`config.mk`:
```
export PLATFORM = ihp-sg13g2
export DESIGN_NAME = writeback_stage
export DESIGN_NICKNAME = d
export VERILOG_FILES = /design/src/rtl/rv32_pkg.sv /design/src/rtl/load_align.sv /design/src/rtl/writeback_stage.sv
export SDC_FILE = /design/constraint.sdc
export NUM_CORES = 1
export LEC_CHECK = 0
export BUFFER_PORTS_ARGS = -buffer_cell sg13g2_buf_1
export CAP_MARGIN = 20
export CORE_UTILIZATION = 50
export DETAILED_ROUTE_END_ITERATION = 8
export PLACE_DENSITY = 0.86
export SLEW_MARGIN = 20
export SYNTH_ARGS = -nofsm -noshare
export SYNTH_HDL_FRONTEND = slang
export SYNTH_SLANG_ARGS = --single-unit
```
`constraint.sdc`:
```
create_clock -name clock -period 1.4 [get_ports clock]
set_input_delay 0.28 -clock clock [delete_from_list [all_inputs] [get_ports clock]]
set_output_delay 0.28 -clock clock [all_outputs]
set_load 0.005 [all_outputs]
```
`src/rtl/rv32_pkg.sv`:
```
// Opcode and load-funct3 encodings shared by the RV32I pipeline stages.
// Also classifies opcodes by the source of their register-file write value.
package rv32_pkg;

  localparam logic [6:0] OPC_LOAD   = 7'b0000011;
  localparam logic [6:0] OPC_STORE  = 7'b0100011;
  localparam logic [6:0] OPC_OP     = 7'b0110011;
  localparam logic [6:0] OPC_OP_IMM = 7'b0010011;
  localparam logic [6:0] OPC_LUI    = 7'b0110111;
  localparam logic [6:0] OPC_AUIPC  = 7'b0010111;
  localparam logic [6:0] OPC_JAL    = 7'b1101111;
  localparam logic [6:0] OPC_JALR   = 7'b1100111;
  localparam logic [6:0] OPC_BRANCH = 7'b1100011;
  localparam logic [6:0] OPC_SYSTEM = 7'b1110011;

  localparam logic [2:0] F3_LB  = 3'b000;
  localparam logic [2:0] F3_LH  = 3'b001;
  localparam logic [2:0] F3_LW  = 3'b010;
  localparam logic [2:0] F3_LBU = 3'b100;
  localparam logic [2:0] F3_LHU = 3'b101;

  typedef enum logic [1:0] {
    WB_SRC_NONE,
    WB_SRC_ALU,
    WB_SRC_LINK,
    WB_SRC_LOAD
  } wb_src_e;

  function automatic wb_src_e wb_src(input logic [6:0] opcode);
    case (opcode)
      OPC_LUI, OPC_AUIPC, OPC_OP_IMM, OPC_OP: wb_src = WB_SRC_ALU;
      OPC_JAL, OPC_JALR:                      wb_src = WB_SRC_LINK;
      OPC_LOAD:                               wb_src = WB_SRC_LOAD;
      default:                                wb_src = WB_SRC_NONE;
    endcase
  endfunction

endpackage

```
`src/rtl/load_align.sv`:
```
// Selects the addressed byte/halfword lane of a dmemory word and extends it.
// Flags misaligned accesses and reserved load funct3 encodings.
module load_align
  import rv32_pkg::*;
(
  input  logic [2:0]  funct3,
  input  logic [1:0]  addr,
  input  logic [31:0] mem_rdata,
  output logic [31:0] data,
  output logic        fault
);

  logic [7:0]  byte_sel;
  logic [15:0] half_sel;

  always_comb begin
    case (addr)
      2'd0:    byte_sel = mem_rdata[7:0];
      2'd1:    byte_sel = mem_rdata[15:8];
      2'd2:    byte_sel = mem_rdata[23:16];
      default: byte_sel = mem_rdata[31:24];
    endcase
    half_sel = addr[1] ? mem_rdata[31:16] : mem_rdata[15:0];
  end

  always_comb begin
    data  = '0;
    fault = 1'b0;
    case (funct3)
      F3_LB:  data = {{24{byte_sel[7]}}, byte_sel};
      F3_LBU: data = {24'd0, byte_sel};
      F3_LH: begin
        data  = {{16{half_sel[15]}}, half_sel};
        fault = addr[0];
      end
      F3_LHU: begin
        data  = {16'd0, half_sel};
        fault = addr[0];
      end
      F3_LW: begin
        data  = mem_rdata;
        fault = (addr != 2'd0);
      end
      default: fault = 1'b1;
    endcase
  end

endmodule

```
`src/rtl/writeback_stage.sv`:
```
// RV32I write-back stage: MEM/WB register, load alignment, result mux,
// register-file write port and retired-instruction counter.
module writeback_stage
  import rv32_pkg::*;
#(
  parameter int INSTRET_W = 64
) (
  input  logic                 clock,
  input  logic                 reset,
  input  logic                 valid_in,
  input  logic                 stall,
  input  logic                 flush,
  input  logic [31:0]          instruction_in,
  input  logic [31:0]          pc_in,
  input  logic [31:0]          alu_res_in,
  input  logic [31:0]          mem_rdata,
  output logic                 rd_we,
  output logic [4:0]           rd_addr,
  output logic [31:0]          rd_data,
  output logic                 wb_valid,
  output logic                 load_fault,
  output logic [INSTRET_W-1:0] instret
);

  logic                 valid_q, valid_d;
  logic [31:0]          instr_q, instr_d;
  logic [31:0]          pc_q, pc_d;
  logic [31:0]          alu_res_q, alu_res_d;
  logic [INSTRET_W-1:0] instret_q, instret_d;

  logic        ret;
  logic [6:0]  opcode;
  logic [4:0]  rd;
  logic [2:0]  funct3;
  wb_src_e     src;
  logic [31:0] load_data;
  logic        align_fault;
  logic        fault;
  logic [31:0] wb_data;
  logic        unused_instr_bits;

  always_comb begin
    valid_d   = valid_q;
    instr_d   = instr_q;
    pc_d      = pc_q;
    alu_res_d = alu_res_q;
    if (flush) begin
      valid_d   = 1'b0;
      instr_d   = instruction_in;
      pc_d      = pc_in;
      alu_res_d = alu_res_in;
    end else if (!stall) begin
      valid_d   = valid_in;
      instr_d   = instruction_in;
      pc_d      = pc_in;
      alu_res_d = alu_res_in;
    end
  end

  // A stalled instruction retires in the cycle the stall releases it.
  assign ret       = valid_q && !stall;
  assign instret_d = instret_q + {{(INSTRET_W-1){1'b0}}, ret};

  assign opcode = instr_q[6:0];
  assign rd     = instr_q[11:7];
  assign funct3 = instr_q[14:12];
  assign src    = wb_src(opcode);
  assign unused_instr_bits = ^instr_q[31:15];

  load_align u_load_align (
    .funct3   (funct3),
    .addr     (alu_res_q[1:0]),
    .mem_rdata(mem_rdata),
    .data     (load_data),
    .fault    (align_fault)
  );

  assign fault = (src == WB_SRC_LOAD) && align_fault;

  always_comb begin
    wb_data = '0;
    if (valid_q && !fault) begin
      case (src)
        WB_SRC_ALU:  wb_data = alu_res_q;
        WB_SRC_LINK: wb_data = pc_q + 32'd4;
        WB_SRC_LOAD: wb_data = load_data;
        default:     wb_data = '0;
      endcase
    end
  end

  always_ff @(posedge clock) begin
    if (!reset) begin
      valid_q   <= 1'b0;
      instr_q   <= '0;
      pc_q      <= '0;
      alu_res_q <= '0;
      instret_q <= '0;
    end else begin
      valid_q   <= valid_d;
      instr_q   <= instr_d;
      pc_q      <= pc_d;
      alu_res_q <= alu_res_d;
      instret_q <= instret_d;
    end
  end

  assign rd_we      = ret && (src != WB_SRC_NONE) && (rd != 5'd0) && !fault;
  assign rd_addr    = valid_q ? rd : 5'd0;
  assign rd_data    = wb_data;
  assign wb_valid   = valid_q;
  assign load_fault = valid_q && fault;
  assign instret    = instret_q;

endmodule

```
After elaboration in Yosys (flattened, before gate mapping)
Index checks and enable logic that the tools add are counted.

operators by class
  add/subtract/negate cells = 2
  equality and inequality tests = 17
  multiplexer cells = 14
  bitwise gates (word level) = 1
  reductions and logical operators = 19

operators by type and width
  cell                   count
  $mux 32                5
  $pmux 32 s5            1
  $pmux 32 s3            1
  $add 64x1->64          1
  $add 32x3->32 const B  1
  $mux 15                2
  $pmux 8 s3             1
  $mux 16                1
  $eq 7x5->1 const B     2
  $eq 7x6->1 const B     2
  $eq 7x7->1 const B     2
  $reduce_or 2->1        4
  $eq 7x2->1 const B     1
  $logic_and 1x1->1      7
  $eq 2x2->1 const B     3
  $eq 3x3->1 const B     2
  $pmux 2 s3             1
  $mux 5                 1
  $reduce_bool 5->1      1
  $eq 2x1->1 const B     2
  $reduce_bool 2->1      2
  $reduce_or 4->1        1
  $eq 3x1->1 const B     1
  $eq 3x2->1 const B     1
  6 further kinds        7

word-level totals
  register bits after elaboration = 144
  output and inout bits = 104

Depth between registers and ports, before layout
Gate-level depths: netlist (run 1).

  depth in word-level cells = 8
  mapped depth = 9
  gate-level depth less buffers = 5

Cells and area by module
From an unflattened synthesis (run 1), not the netlist that was laid out.

second synthesis, totals
  cell total of the unflattened synthesis = 1060
  area, all modules = 16823.2 µm²

modules (own cells, without submodules)
  module           instances  cells an instance  area each (µm²)  seq. area each (µm²)
  writeback_stage  1          926                15406.8          7054.4
  load_align       1          134                1416.4           0.0

Least setup slack after synthesis (run 1)
No wires, ideal clock.

  path type = register -> output
  start = reg pc_q[3]
  end = out rd_data[27]
  arrival time = 1.141 ns
  data required time = 1.120 ns
  setup slack = -0.021 ns
  stages on the path, launching flop included = 9
  buffers on the path = 3
  cell sequence = dfrbpq_1 > buf_2 > nand4_1 > buf_2 > or4_1 > buf_2 > nor4_1 > o21ai_1 > a21oi_1

on the way
  longest elaborated chain between the ends = 3

ends and longest elaborated chain
  element                 RTL line                RTL
  start, declared         writeback_stage.sv:27   logic [31:0] pc_q, pc_d;
  start signal, assigned  writeback_stage.sv:102  pc_q <= pc_d;
  $add 32x3->32           writeback_stage.sv:85   WB_SRC_LINK: wb_data = pc_q + 32'd4;
  $pmux 32 s3             writeback_stage.sv:83   case (src)
  $mux 32                 writeback_stage.sv:82   if (valid_q && !fault) begin
  end, declared           writeback_stage.sv:19   output logic [31:0] rd_data,

Every way passes these cells.

Worst setup path in the final report (run 1)
  start = reg pc_q[5]
  end = out rd_data[27]

Same word-level chain as after synthesis.

==> out/qor.txt, run 1 <==
WS Path Type -> flop to output port
Worst-path clk slew -> 0.03 ns
Gr usage total -> 12.53%
Vias in the first global route -> 9378
Die ar. -> 45860 sq um
Clk_skew -> 0.006995 ns
DR vias -> 9881
Crit Reg-Reg Startpoint -> instret[14]
Pwr dens -> 507.5 nW/um^2
Final #Nets -> 1738
Slowest-stage cell, CP -> or4_1
CP peak stage delay -> 0.25 ns
Clock Latency Late Sink -> 0.37 ns
Dpl hpwl -> 31860 um
Worst Tran Pin Value -> 0.3347 ns
Failing checks -> fanout limit, setup timing
Chip width -> 214.1 um
Crit-path max FO -> 6
Outcome -> finished with violations
Starting Density -> 50.58%
Post-route cell area -> 22890 sq um
RSZ-0062 raised after global routing -> yes
Buf/Inv on CP -> 4
Startpoint Class -> flop
Max-fanout violation count -> 1
Seq/Total Area, Yosys -> 43.97%
Crit path time final -> 1.986 ns
Max-slew violations -> 0
FF-to-FF End -> instret[55]
Delay-heaviest family, CP -> simple AND/OR/NAND/NOR gates
# DRC -> 0
Port-buffer cells -> 219
WL Metal3 -> 18950 um
ANT cells -> 0
Tapcell Cnt -> 0
Crit path from -> pc_q[5]
Die H -> 214.1 um
Maximum vdd drop -> 9.369 mV
Avg Synthesized Cell Area -> 15.67 sq um
CP Capture Type -> output port
Fillers -> 1314
Clock Sink Count -> 144
Tcrit/Tclk final -> 141.9%
Via density -> 6.103
Crit path depth -> 9
Worst r2r path cells -> 8
Primary FF master, synth -> dfrbpq_1
CP arrival -> 1.71 ns
Setup violators final -> 36
Critical path required time -> 1.12 ns
Synth Instances -> 1024
Max_slew headroom -> 86.65%
Cell Area, Synth -> 16050 sq um
Synthesis warning total -> 1
F_max -> 503.4 MHz
Pin count of the biggest net entering global routing -> 17
WL/cell -> 28.94 um
Antenna violations before repair -> 0
Metal2 Routed Length -> 23030 um
Critical path cell sequence -> nand4_1 -> buf_2 -> or4_1 -> buf_8 -> buf_8 -> nor4_2 -> o21ai_1 -> a21oi_1 -> buf_1
Router iterations before antenna repair -> 5
Routed WL -> 46860 um
Count of cell types in the netlist -> 35
H-tree levels -> 5
Placed Area -> 20070 sq um
Leak -> 742.0 nW
Most common cell on crit path -> buf_8
TritonCTS clock tree -> done
Root Driver -> buf_8
Clock Tree Buf Depth -> 3
Final WS setup -> -0.5864 ns
Core Area -> 31720 sq um
Num rows -> 47
GPL Wtd Cong -> 0.5362
Number of synthesized register bits -> 144
ANT nets after route -> 0
CTS Buf Count -> 49
WHS -> 0.05577 ns
Detail Route Metal4 WL -> 4734 um
Max Cap Violations -> 0
Gr ovfl total -> 0
Starting DRT DRC Count -> 1009
IO Pins -> 237
Hold Fails Final Rpt -> 0
Synth-to-layout area growth -> 42.64%
Worst Setup EP -> rd_data[27]
First-pass GRT wire length -> 65970 um
Hold Path Class -> primary input to flop
Share of layout cells above drive strength 1 -> 16.99%
R2r setup slk -> -0.03 ns
-- worst min path at each step --
stage	startpoint	depth (start not counted)	end	slack (ns)
floorplan	instret[63]	2	instret[63]	0.30
global placement	instret[63]	2	instret[63]	0.30
detailed placement	instret[36]	2	instret[36]	0.32
CTS	flush	2	wb_valid	0.03
global route	flush	2	wb_valid	0.04
finish	flush	2	wb_valid	0.06
-- worst register-to-register path: cells and delay by family (launching register included) --
family                 cells  stage delay, ns
and+or+nand+nor            4            0.62
DFF                        1            0.18
buffers and inverters      3            0.34
muxes                      1            0.18
-- registers in the layout, indices dropped and copies added, names as in the netlist --
register / flops
alu_res_q: 32
instr_q: 15
instret: 64
pc_q: 32
wb_valid: 1
-- cell usage after synthesis, drive strengths merged, types with 6 or more instances --
master | number | area, sq um
dfrbpq | 144 | 7054
nor2 | 109 | 794.7
buf | 93 | 800.2
a21oi | 91 | 836.4
and2 | 89 | 807.4
mux2 | 80 | 1452
nand3 | 57 | 517.1
o21ai | 49 | 444.5
a22oi | 39 | 423.1
inv | 38 | 206.8
nand2 | 35 | 254.0
nand4 | 35 | 381.0
nor3 | 31 | 332.0
xor2 | 27 | 391.9
nor4 | 26 | 326.6
or3 | 19 | 241.3
xnor2 | 18 | 261.3
a21o | 16 | 203.2
nor2b | 6 | 54.43
-- layer usage --
metal / vias to the layer above / global-route usage (%) / share of wire, %
Metal1: 4730 / - / -
Metal2: 4462 / 32.19 / 49
Metal3: 674 / 18.25 / 40
Metal4: 15 / 1.256 / 10
Metal5: - / 0 / 0.33
-- cells by family after synthesis --
kind of cell / count (synthesis) / share of synthesized area, %
mux: 80 / 9.047
other cells: 1 / 0.04523
buf+inv: 131 / 6.276
simple gates: 427 / 24.62
compound gates: 196 / 11.98
flops: 144 / 43.97
xor+xnor: 45 / 4.071
-- cell type report --
cell class              instances  area (sq um)  area share (%)
clock buffers                  49          1504           6.572
flip-flops and latches        144          7080           30.93
clock inverters                16         87.09          0.3805
repair buffers                480          4509           19.70
multi-input cells             748          8455           36.94
tie cells                     144          1045           4.566
inverters                      38         208.7          0.9116
-- per-stage QoR --
stage	cells	setup TNS, ns	utilization (%)	worst slack (ns)	total power, W
4_1_cts	1592	-14.25	70.33	-0.5386	0.01153
2_1_floorplan	1167	-0.01347	-	-0.004666	0.006251
6_report	1619	-15.78	72.15	-0.5864	0.01162
5_1_grt	1619	-20.19	72.15	-0.6865	0.01191
3_5_place_dp	1510	-6.857	63.26	-0.2211	0.006552
3_3_place_gp	1509	-4.169	63.24	-0.1256	0.006524
-- layout by cell type (no fill, tap or decap), types with 5 or more instances in the layout --
master	synthesis	final
nand4_1	35	35
nor4_2	4	22
nor2_2	1	6
tiehi	1	144
and2_1	89	88
a21o_1	16	16
mux2_1	80	80
o21ai_1	49	49
a21oi_1	89	63
or2_1	5	5
a21oi_2	2	28
buf_2	21	64
nand2_1	35	32
xnor2_1	18	18
buf_1	65	354
or3_1	19	19
nor3_2	7	20
dfrbpq_2	0	14
nand3_1	57	57
dfrbpq_1	144	130
buf_8	4	70
nor2_1	108	103
xor2_1	27	27
buf_4	3	21
inv_1	38	53
buf_16	0	20
a22oi_1	39	39
nor3_1	24	11
and3_1	5	5
-- where the power goes --
part	total [W]	internal, W	switching (W)
clock network	0.00499	0.00342	0.00157
logic	0.000832	0.000372	0.000460
registers	0.00580	0.00573	0.0000662
-- what timing repair did --
action                     4_1_cts  5_1_grt
pin swaps                       48       59
setup endpoints to repair       53       67
setup buffers                   17       30
hold buffers                     0        0
gates resized for setup         97       69
(Power assumes the default switching activity.)
==> run 2: changes to the inputs <==
--- a/config.mk
+++ b/config.mk
@@ -7,6 +7,7 @@
 export LEC_CHECK = 0
 export BUFFER_PORTS_ARGS = -buffer_cell sg13g2_buf_1
 export CAP_MARGIN = 20
+export CORE_ASPECT_RATIO = 1.4
 export CORE_UTILIZATION = 50
 export DETAILED_ROUTE_END_ITERATION = 8
 export PLACE_DENSITY = 0.86
==> run 2 against run 1 <==
Effect of this change: non-clock buffer count shrank 1; highest routed layer unchanged; count of clock-buffer cells in the layout is the same; largest cell class unchanged; the run still ends with fanout limit, setup timing unresolved; global-route usage is essentially flat; clock skew shrank 0.0029 ns.
==> out/qor.txt, run 2 (synthesis results as in run 1) <==
Most common cell after layout, fill and taps aside -> buf_1
Routed WL -> 45750 um
Failing checks -> fanout limit, setup timing
Max-slew violations -> 0
Clock Sink Count -> 144
GPL Wtd Cong -> 0.5312
Tcrit/Tclk final -> 140.0%
Post-Layout Cell Count -> 1618
Critical path required time -> 1.12 ns
Buf/Inv on CP -> 4
F_max -> 510.1 MHz
Critical path cell sequence -> nand4_1 -> buf_2 -> nor4_2 -> buf_8 -> buf_16 -> a21oi_2 -> o21ai_1 -> a21oi_2 -> buf_2
Placed cells -> 1510
Via density -> 6.086
ANT cells -> 0
# DRC -> 0
Hold Path Class -> primary input to flop
First-pass GRT wire length -> 66120 um
Pin count of the biggest net entering global routing -> 17
Register Area -> 7069 sq um
Die ar. -> 46040 sq um
Tapcell Cnt -> 0
Antenna violations before repair -> 0
Dpl hpwl -> 32360 um
Metal2 Use GR -> 33.90%
WL/cell -> 28.28 um
Leak -> 722.7 nW
Clock Tree Buf Depth -> 3
Area of the multi-input gates -> 8515 sq um
Worst Tran Pin Value -> 0.3338 ns
IO Pins -> 237
Router iterations before antenna repair -> 5
Gr usage total -> 12.50%
Root Driver -> buf_8
Startpoint Class -> flop
WHS -> 0.06884 ns
Place WS -> -0.2943 ns
Core Area -> 31330 sq um
Share of layout cells above drive strength 1 -> 17.18%
Final WS setup -> -0.5605 ns
Outcome -> finished with violations
Most frequent cells in the layout -> 356 x buf_1, 144 x tiehi, 136 x dfrbpq_1
CP peak stage delay -> 0.20 ns
DR vias -> 9847
Vias in the first global route -> 9344
RSZ-0062 raised after global routing -> yes
CTS Buf Count -> 49
Crit path time final -> 1.960 ns
Maximum vdd drop -> 9.371 mV
Hold Fails Final Rpt -> 0
Metal4 usage -> 1.764%
Slowest-stage cell, CP -> nor4_2
Setup_tns -> -15.85 ns
Setup violators final -> 60
TritonCTS clock tree -> done
Max_slew headroom -> 86.69%
Chip width -> 186.4 um
Final #Nets -> 1737
Metal3 Use GR -> 16.09%
Max-fanout violation count -> 1
Crit-path max FO -> 7
Gr ovfl total -> 0
H-tree levels -> 5
Pwr dens -> 505.6 nW/um^2
Synth-to-layout area growth -> 42.57%
Port-buffer cells -> 219
Die H -> 247.0 um
Number of flip-flops under the largest register name -> 64
Starting DRT DRC Count -> 1009
Starting Density -> 51.21%
Fillers -> 1275
Clk_skew -> 0.004101 ns
CP Capture Type -> output port
Grt peak-use layer -> Metal2
ANT nets after route -> 0
CP arrival -> 1.68 ns
Final Core Density -> 73.01%
Clock Latency Late Sink -> 0.37 ns
Delay-heaviest family, CP -> buffers and inverters
WS Path Type -> flop to output port
Max Cap Violations -> 0
Worst-path clk slew -> 0.03 ns
Num rows -> 55
==> run 2: final timing paths <==
path                     from           to  slack (ns)  depth (start not counted)
hold / removal          flush     wb_valid        0.07                          2
setup reg to reg  instret[13]  instret[56]       -0.07                          9
hold reg to reg   instret[63]  instret[63]        0.32                          2
setup / recovery      pc_q[5]  rd_data[28]       -0.56                          9
==> run 2: where the power goes <==
part	total, W	internal (W)	switching (W)
registers	0.00579	0.00573	0.0000637
clock network	0.00497	0.00342	0.00154
logic	0.000808	0.000353	0.000455
total	0.0116	0.00950	0.00206
==> run 2: timing repair <==
| item | 4_1_cts | 5_1_grt |
|---|---|---|
| endpoints found under the setup margin | 55 | 82 |
| gates resized for setup | 86 | 105 |
| setup buffers | 25 | 26 |
| hold buffers | 0 | 0 |
| pin swaps | 54 | 76 |
| cloned | 0 | 0 |
==> run 2: cell type report <==
type,instances,share of cell area [%]
inverters,38,0.9041
repair buffers,479,19.45
flip-flops and latches,144,30.90
clock inverters,16,0.3807
multi-input cells,748,37.22
clock buffers,49,6.575
tie cells,144,4.568
==> run 2: per-layer routing <==
layer	up-vias	routed length (um)
Metal2	4507	24000
Metal4	4	4708
Metal1	4723	-
Metal3	613	17020
Metal5	-	17
==> run 2: metrics by stage <==
| step | area (sq um) | total power [W] |
|---|---|---|
| after detailed placement | 19800 | 0.006541 |
| after global placement | 19800 | 0.006518 |
| final | 22880 | 0.01157 |
| after global routing | 22880 | 0.01188 |
| after CTS | 22100 | 0.01151 |
| after floorplan | 17100 | 0.006251 |
==> run 3: changes to the inputs <==
==> constraint.sdc (replaced) <==
create_clock -name clock -period 1.4 [get_ports clock]
set_input_delay 0.28 -clock clock [delete_from_list [all_inputs] [get_ports clock]]
set_output_delay 0.28 -clock clock [all_outputs]
set_load 0.02 [all_outputs]
==> run 3 against run 2 <==
Effect of this change: the run still ends with fanout limit, setup timing unresolved; design area is 2.1% higher; maximum frequency is 1.2% lower; die area stayed put; clock skew is 0.0023 ns higher; total power is 0.55% higher; routed wire length is 4.8% higher; core utilization is 1.6 points higher; combinational power is 5.6% higher; flip-flop and latch count stayed put; final cell count is 0.12% lower; sequential power hardly changed; global-route usage is 0.24 points higher; largest cell class unchanged.
==> out/qor.txt, run 3 (synthesis results as in run 1) <==
Outcome -> finished with violations
Failing checks -> fanout limit, setup timing
Dpl hpwl -> 32900 um
WS Path Type -> flop to output port
Detail Route Metal4 WL -> 5639 um
RSZ-0062 raised after global routing -> yes
Metal2 Routed Length -> 24800 um
Chip width -> 186.4 um
Die H -> 247.0 um
CP arrival -> 1.70 ns
Clock Tree Buf Depth -> 3
TritonCTS clock tree -> done
GPL Wtd Cong -> 0.5465
Worst-path clk slew -> 0.03 ns
Startpoint Class -> flop
Clk_skew -> 0.006448 ns
Max-fanout violation count -> 1
F_max -> 504.1 MHz
CTS Buf Count -> 49
Root Driver -> buf_8
WHS Endpoint -> wb_valid
Tapcell Cnt -> 0
Clock Sink Count -> 144
Max-slew violations -> 0
Hold Fails Final Rpt -> 0
Pin count of the biggest net entering global routing -> 17
Starting Density -> 51.21%
Post-Layout Cell Count -> 1616
Synth-to-layout area growth -> 45.62%
Num rows -> 55
Max Cap Violations -> 0
# DRC -> 0
Final WS setup -> -0.5838 ns
Max_slew headroom -> 84.54%
Crit-path max FO -> 7
R2r setup slk -> -0.08 ns
Worst Tran Pin Value -> 0.3877 ns
Most frequent cells in the layout -> 343 x buf_1, 144 x tiehi, 133 x dfrbpq_1
Setup violators final -> 56
WHS -> 0.04983 ns
FF-to-FF End -> instret[27]
Hold Path Class -> primary input to flop
ANT cells -> 0
Most common cell after layout, fill and taps aside -> buf_1
Tcrit/Tclk final -> 141.7%
WL/cell -> 29.66 um
Start point of the worst hold path -> flush
Antenna violations before repair -> 0
Leak -> 717.6 nW
ANT nets after route -> 0
CP Capture Type -> output port
Crit path time final -> 1.984 ns
Core Area -> 31330 sq um
IO Pins -> 237
Worst r2r path cells -> 9
Port-buffer cells -> 219
Crit Reg-Reg Startpoint -> instret[7]
Fillers -> 1210
Share of layout cells above drive strength 1 -> 17.51%
Hold Path Depth -> 2
Clock Latency Late Sink -> 0.37 ns
Die ar. -> 46040 sq um
Placed cells -> 1511
Starting DRT DRC Count -> 968
Gr usage total -> 12.74%
Gr ovfl total -> 0
Critical path required time -> 1.12 ns
Vias in the first global route -> 9409
Number of flip-flops under the largest register name -> 64
Setup_tns -> -16.77 ns
H-tree levels -> 5
Via density -> 6.290
Routed WL -> 47930 um
Router iterations before antenna repair -> 5
First-pass GRT wire length -> 67220 um
WL Metal3 -> 17390 um
Maximum vdd drop -> 17.39 mV
Tot Pwr -> 0.01163 W
Post-route cell area -> 23370 sq um
Pwr dens -> 497.7 nW/um^2
Crit path from -> pc_q[3]
DR vias -> 10164
Placed Area -> 20170 sq um
Final #Nets -> 1735
-- run 3: cell count changes in the layout (fill, tap and decap cells not counted), sizes merged --
cell	change
buf	-2
-- run 3: where the power goes --
| group | internal (W) | total (W) | switching [W] |
|---|---|---|---|
| sequential | 0.00573 | 0.00579 | 0.0000631 |
| combinational | 0.000370 | 0.000853 | 0.000483 |
| clock | 0.00342 | 0.00498 | 0.00156 |
-- run 3: layout make-up --
| type | count | area [sq um] | share of cell area, % |
|---|---|---|---|
| multi-input cells | 748 | 8451 | 36.17 |
| clock buffers | 49 | 1504 | 6.437 |
| inverters | 38 | 206.8 | 0.8852 |
| flip-flops and latches | 144 | 7074 | 30.27 |
| tie cells | 144 | 1045 | 4.472 |
| clock inverters | 16 | 87.09 | 0.3727 |
| repair buffers | 477 | 4999 | 21.39 |
-- run 3: worst max path at each step --
| stage | endpoint | slack, ns | cells past startpoint |
|---|---|---|---|
| floorplan | rd_data[27] | -0.002 | 8 |
| global route | rd_data[26] | -0.68 | 10 |
| detailed placement | rd_data[4] | -0.26 | 9 |
| global placement | rd_data[6] | -0.22 | 9 |
| CTS | rd_data[25] | -0.56 | 10 |
| finish | rd_data[26] | -0.58 | 10 |
-- run 3: critical path, cell delays in order, from the launching register on --
cell	delay, ns
dfrbpq_2	0.19
nand4_1	0.11
buf_2	0.12
buf_1	0.07
or4_1	0.21
buf_8	0.12
buf_2	0.09
nor4_2	0.10
o21ai_1	0.14
a21oi_2	0.10
buf_8	0.09
-- run 3: through the flow --
stage | util (%) | worst slack, ns
after floorplan | - | -0.002364
after global placement | 64.36 | -0.2235
after detailed placement | 64.36 | -0.2564
after CTS | 71.91 | -0.5609
after global routing | 74.57 | -0.6779
final | 74.57 | -0.5838
-- run 3: repair_timing --
item | CTS | global route
endpoints found under the setup margin | 35 | 80
setup buffers | 14 | 30
pin swaps | 32 | 42
hold buffers | 0 | 0
resized for setup | 101 | 81
-- run 3: routing by layer --
metal / global-route usage [%] / part of all wire, % / vias to the layer above
Metal5: 0 / 0.21 / -
Metal1: - / - / 4734
Metal3: 16.77 / 36 / 730
Metal2: 33.85 / 52 / 4686
Metal4: 2.045 / 12 / 14
